===== config.mk =====
export PLATFORM = asap7
export DESIGN_NAME = ticket_buyer_flat
export DESIGN_NICKNAME = d
export VERILOG_FILES = /design/src/rtl/ticket_buyer_if.sv /design/src/rtl/ticket_buyer.sv /design/src/flat_wrapper.sv
export SDC_FILE = /design/constraint.sdc
export NUM_CORES = 1
export LEC_CHECK = 0
export BUFFER_PORTS_ARGS = -buffer_cell BUFx2_ASAP7_75t_R
export CAP_MARGIN = 30
export CORE_AREA = 1 1 9.1 9.3
export CORNER = BC
export DETAILED_ROUTE_END_ITERATION = 10
export DIE_AREA = 0 0 10.1 10.3
export GPL_TIMING_DRIVEN = 0
export PLACE_DENSITY = 0.72
export RECOVER_POWER = 50
export SYNTH_ARGS = -nofsm -noshare
export SYNTH_HDL_FRONTEND = slang
export SYNTH_SLANG_ARGS = --single-unit
export TNS_END_PERCENT = 50

===== constraint.sdc =====
# times in ps, capacitances in fF
create_clock -name clk -period 260 [get_ports clk]
set_input_delay 26 -clock clk [delete_from_list [all_inputs] [get_ports clk]]
set_output_delay 26 -clock clk [all_outputs]
set_load 1 [all_outputs]

===== src/rtl/ticket_buyer_if.sv =====
// Bill-insert link between the ticket buyer and the ticket machine.
// The buyer drives the bill pulses; the machine answers with its status lines.
interface ticket_buyer_if;
   logic ready;
   logic bill;
   logic dispense;
   logic return_sig;
   logic ten;
   logic twenty;

   modport master (
      input  ready, bill, dispense, return_sig,
      output ten, twenty
   );

   modport slave (
      output ready, bill, dispense, return_sig,
      input  ten, twenty
   );
endinterface


===== src/rtl/ticket_buyer.sv =====
// Customer-side payment controller: checks the wallet, feeds bills to the ticket
// machine one at a time and verifies each machine response against its own total.
module ticket_buyer #(
   parameter int unsigned W       = 4,
   parameter int unsigned TIMEOUT = 15
) (
   input  logic                 clk,
   input  logic                 clear_n,
   ticket_buyer_if.master       mach,
   input  logic                 start_i,
   input  logic                 tens_first_i,
   input  logic [W-1:0]         wallet_tens_i,
   input  logic [W-1:0]         wallet_twenties_i,
   output logic                 busy_o,
   output logic                 done_o,
   output logic                 ticket_o,
   output logic                 refund_o,
   output logic                 error_o,
   output logic [W-1:0]         tens_left_o,
   output logic [W-1:0]         twenties_left_o,
   output logic [5:0]           paid_o
);

   localparam int unsigned SUM_W  = W + 2;
   localparam int unsigned CNT_W  = $clog2(TIMEOUT + 1);
   localparam int unsigned PAID_W = 6;

   typedef enum logic [2:0] {
      S_IDLE,
      S_WAIT_RDY,
      S_INSERT,
      S_SETTLE,
      S_DONE,
      S_FAIL
   } state_e;

   state_e              state_q;
   logic [CNT_W-1:0]    cnt_q;
   logic                tens_first_q;
   logic [W-1:0]        tens_q;
   logic [W-1:0]        twenties_q;
   logic [W-1:0]        shadow_tens_q;
   logic [W-1:0]        shadow_twenties_q;
   logic [PAID_W-1:0]   paid_q;
   logic                ten_q;
   logic                twenty_q;
   logic                busy_q;
   logic                done_q;
   logic                ticket_q;
   logic                refund_q;
   logic                error_q;

   logic [SUM_W-1:0]    funds_c;
   logic [PAID_W-1:0]   need_c;
   logic                use_twenty_c;
   logic                resp_bill_c;
   logic                resp_dispense_c;
   logic                resp_return_c;
   logic                insert_c;

   // Wallet value in tens, wide enough that 2*twenties cannot wrap.
   assign funds_c = SUM_W'(wallet_tens_i) + (SUM_W'(wallet_twenties_i) << 1);
   assign need_c  = PAID_W'(40) - paid_q;

   // A response is valid only when exactly the expected status line is high.
   assign resp_bill_c     =  mach.bill & ~mach.dispense & ~mach.return_sig;
   assign resp_dispense_c = ~mach.bill &  mach.dispense & ~mach.return_sig;
   assign resp_return_c   = ~mach.bill & ~mach.dispense &  mach.return_sig;

   always_comb begin
      use_twenty_c = 1'b0;
      if (tens_first_q) begin
         use_twenty_c = (tens_q == '0);
      end else begin
         use_twenty_c = ((twenties_q != '0) && (need_c >= PAID_W'(20))) || (tens_q == '0);
      end
   end

   // Bill is pulsed and booked on the edge that enters INSERT.
   assign insert_c = ((state_q == S_WAIT_RDY) && mach.ready) ||
                     ((state_q == S_SETTLE) && (paid_q < PAID_W'(40)) && resp_bill_c);

   always_ff @(posedge clk or negedge clear_n) begin
      if (!clear_n) begin
         state_q           <= S_IDLE;
         cnt_q             <= '0;
         tens_first_q      <= 1'b0;
         tens_q            <= '0;
         twenties_q        <= '0;
         shadow_tens_q     <= '0;
         shadow_twenties_q <= '0;
         paid_q            <= '0;
         ten_q             <= 1'b0;
         twenty_q          <= 1'b0;
         busy_q            <= 1'b0;
         done_q            <= 1'b0;
         ticket_q          <= 1'b0;
         refund_q          <= 1'b0;
         error_q           <= 1'b0;
      end else begin
         ten_q    <= 1'b0;
         twenty_q <= 1'b0;
         done_q   <= 1'b0;

         if (insert_c) begin
            if (use_twenty_c) begin
               twenty_q   <= 1'b1;
               twenties_q <= twenties_q - W'(1);
               paid_q     <= paid_q + PAID_W'(20);
            end else begin
               ten_q      <= 1'b1;
               tens_q     <= tens_q - W'(1);
               paid_q     <= paid_q + PAID_W'(10);
            end
         end

         unique case (state_q)
            S_IDLE: begin
               if (start_i) begin
                  tens_q            <= wallet_tens_i;
                  twenties_q        <= wallet_twenties_i;
                  shadow_tens_q     <= wallet_tens_i;
                  shadow_twenties_q <= wallet_twenties_i;
                  tens_first_q      <= tens_first_i;
                  paid_q            <= '0;
                  ticket_q          <= 1'b0;
                  refund_q          <= 1'b0;
                  cnt_q             <= '0;
                  busy_q            <= 1'b1;
                  if (funds_c < SUM_W'(4)) begin
                     state_q <= S_FAIL;
                     error_q <= 1'b1;
                     done_q  <= 1'b1;
                  end else begin
                     state_q <= S_WAIT_RDY;
                     error_q <= 1'b0;
                  end
               end
            end

            S_WAIT_RDY: begin
               if (mach.ready) begin
                  state_q <= S_INSERT;
               end else if (cnt_q == CNT_W'(TIMEOUT - 1)) begin
                  state_q <= S_FAIL;
                  error_q <= 1'b1;
                  done_q  <= 1'b1;
               end else begin
                  cnt_q <= cnt_q + CNT_W'(1);
               end
            end

            S_INSERT: begin
               state_q <= S_SETTLE;
            end

            S_SETTLE: begin
               if (insert_c) begin
                  state_q <= S_INSERT;
               end else if ((paid_q == PAID_W'(40)) && resp_dispense_c) begin
                  state_q  <= S_DONE;
                  ticket_q <= 1'b1;
                  done_q   <= 1'b1;
               end else if ((paid_q == PAID_W'(50)) && resp_return_c) begin
                  state_q    <= S_DONE;
                  refund_q   <= 1'b1;
                  done_q     <= 1'b1;
                  tens_q     <= shadow_tens_q;
                  twenties_q <= shadow_twenties_q;
               end else begin
                  // Unexpected machine response: inserted bills are forfeited.
                  state_q <= S_FAIL;
                  error_q <= 1'b1;
                  done_q  <= 1'b1;
               end
            end

            S_DONE, S_FAIL: begin
               state_q <= S_IDLE;
               busy_q  <= 1'b0;
            end

            default: begin
               state_q <= S_IDLE;
               busy_q  <= 1'b0;
            end
         endcase
      end
   end

   assign mach.ten        = ten_q;
   assign mach.twenty     = twenty_q;
   assign busy_o          = busy_q;
   assign done_o          = done_q;
   assign ticket_o        = ticket_q;
   assign refund_o        = refund_q;
   assign error_o         = error_q;
   assign tens_left_o     = tens_q;
   assign twenties_left_o = twenties_q;
   assign paid_o          = paid_q;

endmodule


===== src/flat_wrapper.sv =====
// flat-port wrapper written by rule: the top's interface ports become plain ports
module ticket_buyer_flat 
#(
   parameter int unsigned W       = 4,
   parameter int unsigned TIMEOUT = 15
)
  (clk, clear_n, start_i, tens_first_i, wallet_tens_i, wallet_twenties_i, busy_o, done_o, ticket_o, refund_o, error_o, tens_left_o, twenties_left_o, paid_o, mach_ready, mach_bill, mach_dispense, mach_return_sig, mach_ten, mach_twenty);
  ticket_buyer_if mach_i ();
  input  logic clk;
  input  logic clear_n;
  input  logic start_i;
  input  logic tens_first_i;
  input  logic [W-1:0] wallet_tens_i;
  input  logic [W-1:0] wallet_twenties_i;
  output logic busy_o;
  output logic done_o;
  output logic ticket_o;
  output logic refund_o;
  output logic error_o;
  output logic [W-1:0] tens_left_o;
  output logic [W-1:0] twenties_left_o;
  output logic [5:0] paid_o;
  input wire logic [$bits(mach_i.ready)-1:0] mach_ready;
  input wire logic [$bits(mach_i.bill)-1:0] mach_bill;
  input wire logic [$bits(mach_i.dispense)-1:0] mach_dispense;
  input wire logic [$bits(mach_i.return_sig)-1:0] mach_return_sig;
  output wire logic [$bits(mach_i.ten)-1:0] mach_ten;
  output wire logic [$bits(mach_i.twenty)-1:0] mach_twenty;
  assign mach_i.ready = mach_ready;
  assign mach_i.bill = mach_bill;
  assign mach_i.dispense = mach_dispense;
  assign mach_i.return_sig = mach_return_sig;
  assign mach_ten = mach_i.ten;
  assign mach_twenty = mach_i.twenty;
  ticket_buyer #(.W(W), .TIMEOUT(TIMEOUT)) u_core (.clk(clk), .clear_n(clear_n), .mach(mach_i), .start_i(start_i), .tens_first_i(tens_first_i), .wallet_tens_i(wallet_tens_i), .wallet_twenties_i(wallet_twenties_i), .busy_o(busy_o), .done_o(done_o), .ticket_o(ticket_o), .refund_o(refund_o), .error_o(error_o), .tens_left_o(tens_left_o), .twenties_left_o(twenties_left_o), .paid_o(paid_o));
endmodule

==> results of run 1 <==
## metrics by stage
stage                     hold WS (ps)  area (um^2)  std cells  util [%]  total power [uW]
after detailed placement          38.2         37.7        361      57.9              1130
after floorplan                   9.10         33.4        266         -              1010
after global placement            38.1         37.7        361      57.9              1120
after global routing              1.47         38.5        370      59.1              1300
final                             2.50         38.5        370      59.1              1250
after CTS                         1.39         38.5        370      59.1              1260
## power by group through the flow
stage	registers [uW]	clock network [uW]	logic [uW]
after floorplan	402	0	608
after global placement	409	0	715
after detailed placement	411	0	720
after CTS	404	130	723
after global routing	409	135	754
final	403	129	721
## final timing paths
check	endpoint	slack, ps
max in group asynchronous	u_core.ticket_o	231
min in group asynchronous	u_core.shadow_tens_q[3]	4
worst min register to register	u_core.ticket_o	38
worst max-delay path	u_core.twenties_left_o[2]	27
worst max register to register	u_core.twenties_left_o[2]	27
worst min-delay path	u_core.shadow_tens_q[2]	3
## cells by family (layout without fill, tap and decap cells)
kind of cell	count (synthesis)	in the layout	synth area share, %
flops	36	36	42.8
buf+inv	46	90	8.01
compound gates	53	53	18.8
other cells	2	37	0.274
xor+xnor	10	10	5.12
simple gates	84	84	24.9
## layout make-up
type                    instances  area [um^2]  area share (%)
flip-flops and latches         36         13.6            35.4
clock inverters                 1       0.0875           0.227
tie cells                      37         1.62            4.20
plain buffers                  10        0.933            2.42
well taps                      60         1.75            4.54
inverters                      36         1.62            4.20
repair buffers                 37         2.70            7.00
multi-input cells             147         15.6            40.4
clock buffers                   6        0.598            1.55
## cell usage after synthesis, drive strengths merged, types with 2 or more instances
library cell | count | area share (%)
AO21 | 17 | 4.7
OR2 | 3 | 0.82
AND3 | 20 | 5.9
OA211 | 2 | 0.73
OR4 | 7 | 2.3
AOI21 | 3 | 1.1
OAI22 | 2 | 0.91
AND2 | 18 | 5.1
NOR2 | 6 | 1.6
OR3 | 10 | 2.7
AO221 | 5 | 2.3
INV | 36 | 5.1
XNOR2 | 10 | 5.1
NAND3 | 2 | 1.0
BUF | 10 | 2.9
AO32 | 3 | 1.1
NAND2 | 10 | 2.7
OA21 | 8 | 2.6
OAI21 | 9 | 3.3
DFFASRHQN | 36 | 43
AND4 | 6 | 2.0
## critical path, cell delays in order (launching register included)
cell and delay, ps:
DFFASRHQNx1 61, AO21x1 17, AND4x2 35, AO32x1 25, BUFx6f 16, AND4x1 26, XNOR2x1 17, AO221x2 21
## repair_timing
item	CTS	global route
hold buffers	2	0
hold endpoints to repair	2	0
endpoints found under the setup margin	0	0
## metal layers
metal  vias to the layer above  wire length, um  track usage, %  share of wire (%)
M4                          21               63            2.59                 11
M3                         131              279            13.5                 47
M7                           -                0               0                  0
M1                         901                -               -                  -
M2                        1274              235            17.3                 39
M5                           0               18            2.30                3.0
M6                           0                0               0                  0
## state kept, by name, indices dropped and copies added, names as in the netlist, 3 cells and up
signal / flops
u_core.tens_left_o: 4
u_core.shadow_tens_q: 4
u_core.cnt_q: 4
u_core.state_q: 3
u_core.shadow_twenties_q: 4
u_core.twenties_left_o: 4
u_core.paid_o: 5
==> qor.yml, run 1 <==
yosys_warnings: 1
layout_setup_ws_ps: 26.6
setup_tns_ps: 0
fmax_mhz: 4290
clock_power_share_pct: 10.3
grt_usage_pct: 7.26
core_um2: 65.2
synth.distinct_cells: 40
drt_iter0_drc: 32
cts-htree-levels: 2
status: "finished, final reports clean"
p_switching_uw: 493
die_width_um: 10.1
cts_resized: 0
power_switching_share_pct: 39.4
final_cell_mix: "BUFx2, DFFASRHQNx1, TIEHIx1, INVx1, AND3x1"
syn-cell-area_um2: 31.9
internal_power_uw: 760
drc: 0
initial_core_util_pct: 48.9
tightest_slew_ps: 118
std_cell_rows: 30
die-area_um2: 104
min_from: "wallet_tens_i[2]"
ys_seq_elements: 36
area_growth_pct: 20.9
power_frac_comb_pct: 57.6
r2r_start: "u_core.paid_o[5]"
arrival_ps: 261
ff2ff_path_depth: 7
cp-start-kind: "register"
ys_async_sr_fraction_pct: 100
cts_root_buf: "BUFx2"
crit_start: "u_core.paid_o[5]"
grt_max_degree: 37
first_global_vias: 2132
clock_latency_ps: 39
vdd_ir_drop_max_mv: 5.83
first_pass_iters: 3
postSynthCellCount: 231
fin_crit_sh_pct: 89.8
maxCapViolCount: 0
nNetsFinal: 326
ant_nets: 0
hold_path.class: "primary input to register"
grt-ovfl-total: 0
finalWirelength_um: 596
p_per_area_mw_per_mm2: 32500
clkTransAtPathRegs_ps: 27
avgRoutedWirePerCell_um: 1.61
end_kind: "register"
critPathMaxFanout: 10
cts_buffer_depth: 2
hold_violations: 0
fin_crit_ps: 233
sequentialPowerShare_pct: 32.2
worstSetupPathType: "register to register"
rsz0062_at_grt: "no"
num_antenna_cells: 0
vias_per_cell: 6.29
fin_skew_ps: 3.81
die_h_um: 10.3
cts_tree: "built"
ios: 37
slew_violations: 0
cts_inserted_buffers: 5
synth_flop_cell: "DFFASRHQNx1"
vias: 2327
dp_hpwl_um: 453
gp_congestion: 0.538
post-cts-setup-buffer-count: 0
layout.cells.most_common: "BUFx2"
relSlewSlack_pct: 63.2
portBuffers: 35
grt_pass1_wl_um: 978
drive_gt1_share_pct: 32.3
power.leakage_uw: 0.0192
synth_area_per_cell_um2: 0.138
dp_slack_ps: 30.4
numClockSinks: 36
critPathRequiredTime_ps: 288
ys_seq_area_share_pct: 42.8
setup_viol: 0
hold_depth: 3
fill_cells: 399
(Power assumes the default switching activity.)
==> run 2: changes to the inputs <==
==> constraint.sdc (replaced) <==
# times in ps, capacitances in fF
create_clock -name clk -period 260 [get_ports clk]
set_input_delay 13 -clock clk [delete_from_list [all_inputs] [get_ports clk]]
set_output_delay 13 -clock clk [all_outputs]
set_load 1 [all_outputs]
==> qor.yml, run 2 (synthesized netlist as in run 1, its figures left out) <==
fin_crit_sh_pct: 89.8  # about the same
first_pass_iters: 3  # unchanged
worstSetupPathType: "register to register"
cp_cell_sequence: "AO21x1 -> AND4x2 -> AO32x1 -> BUFx6f -> AND4x1 -> XNOR2x1 -> AO221x2"
internal_power_uw: 762  # +0.32%
power_frac_comb_pct: 57.7  # about the same
multi_input_area_um2: 15.6  # unchanged
critPathRequiredTime_ps: 288  # about the same
tightest_slew_ps: 117  # -0.769 ps
grt_usage_pct: 7.38  # +0.12 points
p_switching_uw: 494  # +0.19%
ant_nets: 0  # unchanged
avgRoutedWirePerCell_um: 1.60  # -0.83%
layout_setup_ws_ps: 26.5  # -0.100 ps
finalWirelength_um: 607  # +1.8%
nNetsFinal: 336  # +3.1%
p_per_area_mw_per_mm2: 32000  # -1.6%
grt_pass1_wl_um: 996  # +1.8%
gp_congestion: 0.538  # unchanged
fin_area_um2: 39.3  # +1.9%
fin_skew_ps: 3.67  # -0.133 ps
hold_violations: 0  # unchanged
clock_power_share_pct: 10.2  # about the same
relSlewSlack_pct: 63.5  # +0.24 points
die-area_um2: 104  # unchanged
die_h_um: 10.3  # unchanged
cts_root_buf: "BUFx2"
final_cell_mix: "BUFx2, DFFASRHQNx1, TIEHIx1, INVx1, AND3x1"
largest_reg_flops: 5  # unchanged
die_width_um: 10.1  # unchanged
vias: 2359  # +1.4%
p_total_uw: 1260  # +0.27%
layout.cells.most_common: "BUFx2"
hold_path.class: "primary input to register"
maxCapViolCount: 0  # unchanged
sequentialPowerShare_pct: 32.1  # about the same
numClockSinks: 36  # unchanged
initial_core_util_pct: 48.9  # unchanged
cp_slowest_cell: "DFFASRHQNx1"
core_um2: 65.2  # unchanged
fin_crit_ps: 233  # +0.100 ps
clock_latency_ps: 39  # about the same
drc: 0  # unchanged
cp-start-kind: "register"
grt_max_degree: 37  # unchanged
fill_cells: 396  # -0.75%
cts_buffer_depth: 2  # unchanged
seq_area_um2: 13.6  # unchanged
dp_hpwl_um: 453  # unchanged
num_antenna_cells: 0  # unchanged
status: "finished, final reports clean"
cts-htree-levels: 2  # unchanged
rsz0062_at_grt: "no"
power_switching_share_pct: 39.3  # about the same
area_growth_pct: 23.2
drt_iter0_drc: 32  # unchanged
setup_viol: 0  # unchanged
clkTransAtPathRegs_ps: 27  # about the same
power.leakage_uw: 0.0196  # +2.3%
cts_tree: "built"
portBuffers: 35  # unchanged
slowest_delay_ps: 61  # about the same
ff2ff_path_depth: 7  # unchanged
grt-ovfl-total: 0  # unchanged
end_kind: "register"
hold_depth: 4  # +1
arrival_ps: 261  # about the same
first_global_vias: 2160  # +1.3%
setup_tns_ps: 0  # unchanged
vias_per_cell: 6.21  # -1.3%
ios: 37  # unchanged
dp_slack_ps: 30.4  # unchanged
drive_gt1_share_pct: 34.4  # +2.1 points
cts_inserted_buffers: 5  # unchanged
std_cell_rows: 30  # unchanged
slew_violations: 0  # unchanged
vdd_ir_drop_max_mv: 5.76  # -1.3%
critPathMaxFanout: 10  # unchanged
post-cts-setup-buffer-count: 0  # unchanged
fmax_mhz: 4280  # about the same
place_area_um2: 37.7  # unchanged
## run 2: cell count changes in the layout (fill, tap and decap cells not counted), sizes merged
cell | previous run | this run
BUF | 53 | 63
## run 2: worst paths after layout
kind / endpoint / slack [ps] / from
worst max-delay path: u_core.twenties_left_o[2] / 27 / u_core.paid_o[5]
worst min-delay path: u_core.shadow_tens_q[2] / 1 / wallet_tens_i[2]
worst max register to register: u_core.twenties_left_o[2] / 27 / u_core.paid_o[5]
worst min register to register: u_core.ticket_o / 38 / u_core.ticket_o
max in group asynchronous: u_core.ticket_o / 231 / clear_n
min in group asynchronous: u_core.shadow_tens_q[3] / 2 / clear_n
## run 2: repair_timing
| action | CTS | global route |
|---|---|---|
| endpoints found under the hold margin | 51 | 0 |
| hold buffers | 12 | 0 |
| endpoints found under the setup margin | 0 | 0 |
| gates resized for setup | 0 | 0 |
## run 2: area by class of cell
class                   count  share of cell area [%]
repair buffers             47                    8.73
multi-input cells         147                    39.7
flip-flops and latches     36                    34.8
inverters                  36                    4.12
tie cells                  37                    4.12
clock inverters             1                   0.223
well taps                  60                    4.46
clock buffers               6                    1.52
plain buffers              10                    2.38
## run 2: critical path: cells and delay by family, from the launching register on
kind,cells,cell delay (ps)
AOI/OAI and AO/OA,3,64
and+or+nand+nor,2,61
xor gates and xnor gates,1,17
buffers and inverters,1,16
DFF,1,61
## run 2: metal layers
metal / track usage (%) / vias up / wire length, um
M4: 2.55 / 21 / 63
M2: 17.5 / 1279 / 238
M7: 0 / - / 0
M1: - / 922 / -
M6: 0 / 0 / 0
M5: 2.30 / 0 / 17
M3: 13.9 / 137 / 288
## run 2: power groups by stage
stage | combinational (uW) | clock (uW) | sequential (uW)
finish | 725 | 128 | 403
global route | 758 | 135 | 410
CTS | 726 | 130 | 404
detailed placement | 720 | 0 | 411
global placement | 715 | 0 | 409
floorplan | 608 | 0 | 402
## run 2: through the flow
| step | hold WS [ps] | cells | utilization, % |
|---|---|---|---|
| floorplan | -3.90 | 266 | - |
| global placement | 31.9 | 361 | 57.9 |
| detailed placement | 32.1 | 361 | 57.9 |
| CTS | 0.155 | 380 | 60.2 |
| global route | 0.707 | 380 | 60.2 |
| finish | 1.22 | 380 | 60.2 |
==> run 3: changes to the inputs <==
Settings changed: CORE_AREA 1 1 9.1 9.3 to 1 1 10.7 8, DIE_AREA 0 0 10.1 10.3 to 0 0 11.7 9.
==> qor.yml, run 3 (synthesized netlist as in run 1, its figures left out) <==
status: "finished, final reports clean"
portBuffers: 35  # unchanged
power_switching_share_pct: 38.4  # -0.96 points
die_h_um: 9  # -13%
grt-ovfl-total: 0  # unchanged
avgRoutedWirePerCell_um: 1.77  # +11%
largest_reg_flops: 5  # unchanged
grt_pass1_wl_mm: 1.06  # +6.4%
vias: 2449  # +3.8%
power_frac_comb_pct: 56.0  # -1.7 points
tightest_slew_ps: 123  # +6.48 ps
grt_max_degree: 37  # unchanged
cts_tree: "built"
first_pass_iters: 4  # +1
ios: 37  # unchanged
end_kind: "register"
arrival_ps: 261  # about the same
numClockSinks: 36  # unchanged
die-area_um2: 105  # +1.2%
place_area_um2: 37.4  # -0.77%
area_growth_pct: 23.5
dp_hpwl_um: 487  # +7.5%
clkTransAtPathRegs_ps: 27  # about the same
fin_crit_ps: 235  # +1.19 ps
die_width_um: 11.7  # +16%
maxCapViolCount: 0  # unchanged
fmax_mhz: 4260  # -0.51%
vdd_ir_drop_max_mv: 7.84  # +36%
core_um2: 65.2  # +0.11%
fin_crit_sh_pct: 90.2  # +0.46 points
sequentialPowerShare_pct: 31.1  # -1.0 points
initial_core_util_pct: 48.8  # -0.055 points
p_switching_uw: 500  # +1.2%
drt_iter0_drc: 66  # +110%
vias_per_cell: 6.58  # +6.0%
hold_path.class: "primary input to register"
fin_area_um2: 39.4  # +0.26%
first_global_vias: 2224  # +3.0%
cts_inserted_buffers: 5  # unchanged
critPathMaxFanout: 10  # unchanged
layout.cells.most_common: "BUFx2"
ant_nets: 0  # unchanged
drive_gt1_share_pct: 34.8  # +0.41 points
fin_skew_ps: 4.04  # +0.370 ps
final_cell_mix: "BUFx2, DFFASRHQNx1, TIEHIx1, INVx1, AND3x1"
multi_input_area_um2: 15.6  # unchanged
power.leakage_uw: 0.0199  # +1.8%
finalWirelength_um: 657  # +8.2%
relSlewSlack_pct: 61.4  # -2.0 points
slew_violations: 0  # unchanged
fill_cells: 368  # -7.1%
utilization_pct: 60.3  # +0.089 points
hold_violations: 0  # unchanged
p_per_area_mw_per_mm2: 33100  # +3.5%
critPathRequiredTime_ps: 286  # -2 ps
rsz0062_at_grt: "no"
gp_congestion: 0.527  # -2.1%
seq_area_um2: 13.6  # unchanged
setup_tns_ps: 0  # unchanged
std_cell_rows: 25  # -17%
setup_viol: 0  # unchanged
cts_root_buf: "BUFx2"
nNetsFinal: 337  # +0.30%
cts-htree-levels: 2  # unchanged
cp-start-kind: "register"
num_antenna_cells: 0  # unchanged
cts_buffer_depth: 2  # unchanged
drc: 0  # unchanged
internal_power_uw: 803  # +5.4%
clock_power_share_pct: 12.8  # +2.6 points
clock_latency_ps: 39  # about the same
grt_usage_pct: 8.00  # +0.62 points
worstSetupPathType: "register to register"
-- run 3: changes by cell type in the layout (fill, tap and decap cells not counted), sizes merged --
cell  delta
BUF      +3
INV      -1
-- run 3: worst max-delay path, stage by stage, from the launching register on --
cell and delay [ps]:
DFFASRHQNx1 60, AO21x1 17, AND4x2 35, AO32x1 25
BUFx6f 16, AND4x1 27, XNOR2x1 17, AO221x2 21
-- run 3: power groups by stage --
| stage | logic [uW] | registers, uW | clock network [uW] |
|---|---|---|---|
| 2_1_floorplan | 608 | 402 | 0 |
| 5_1_grt | 762 | 411 | 174 |
| 4_1_cts | 730 | 405 | 169 |
| 6_report | 730 | 406 | 167 |
| 3_5_place_dp | 724 | 412 | 0 |
| 3_3_place_gp | 716 | 410 | 0 |
-- run 3: timing repair --
item | CTS | global route
setup buffers | 0 | 0
gates resized for setup | 0 | 0
hold buffers | 12 | 1
endpoints found under the setup margin | 0 | 0
hold endpoints to repair | 49 | 1
-- run 3: routing by layer --
metal / track usage [%] / wire length, um
M7: 0 / 0
M6: 0 / 0
M5: 2.35 / 21
M4: 2.63 / 71
M3: 14.8 / 296
M2: 19.3 / 268
-- run 3: through the flow --
stage | setup WS [ps] | power [uW] | std cells | hold slack (ps)
6_report | 25.4 | 1300 | 372 | 1.12
5_1_grt | 20.5 | 1350 | 372 | 1.26
4_1_cts | 26.5 | 1300 | 371 | 0.348
3_5_place_dp | 30.9 | 1140 | 351 | 32.2
3_3_place_gp | 31.1 | 1130 | 351 | 32.0
2_1_floorplan | 40.0 | 1010 | 266 | -3.90
-- run 3: layout make-up --
class / instances / area share (%)
repair buffers: 48 / 8.89
plain buffers: 10 / 2.37
inverters: 36 / 4.11
clock buffers: 8 / 2.56
flip-flops and latches: 36 / 34.7
tie cells: 37 / 4.11
multi-input cells: 147 / 39.6
well taps: 50 / 3.70
-- run 3: final timing paths --
check / cells after the start / from / slack (ps) / end
worst max-delay path: 7 / u_core.paid_o[5] / 25 / u_core.twenties_left_o[2]
worst min-delay path: 4 / wallet_tens_i[2] / 1 / u_core.shadow_tens_q[2]
worst max register to register: 7 / u_core.paid_o[5] / 25 / u_core.twenties_left_o[2]
worst min register to register: 1 / u_core.ticket_o / 38 / u_core.ticket_o
max in group asynchronous: 2 / clear_n / 230 / u_core.tens_left_o[2]
min in group asynchronous: 2 / clear_n / 5 / u_core.paid_o[4]
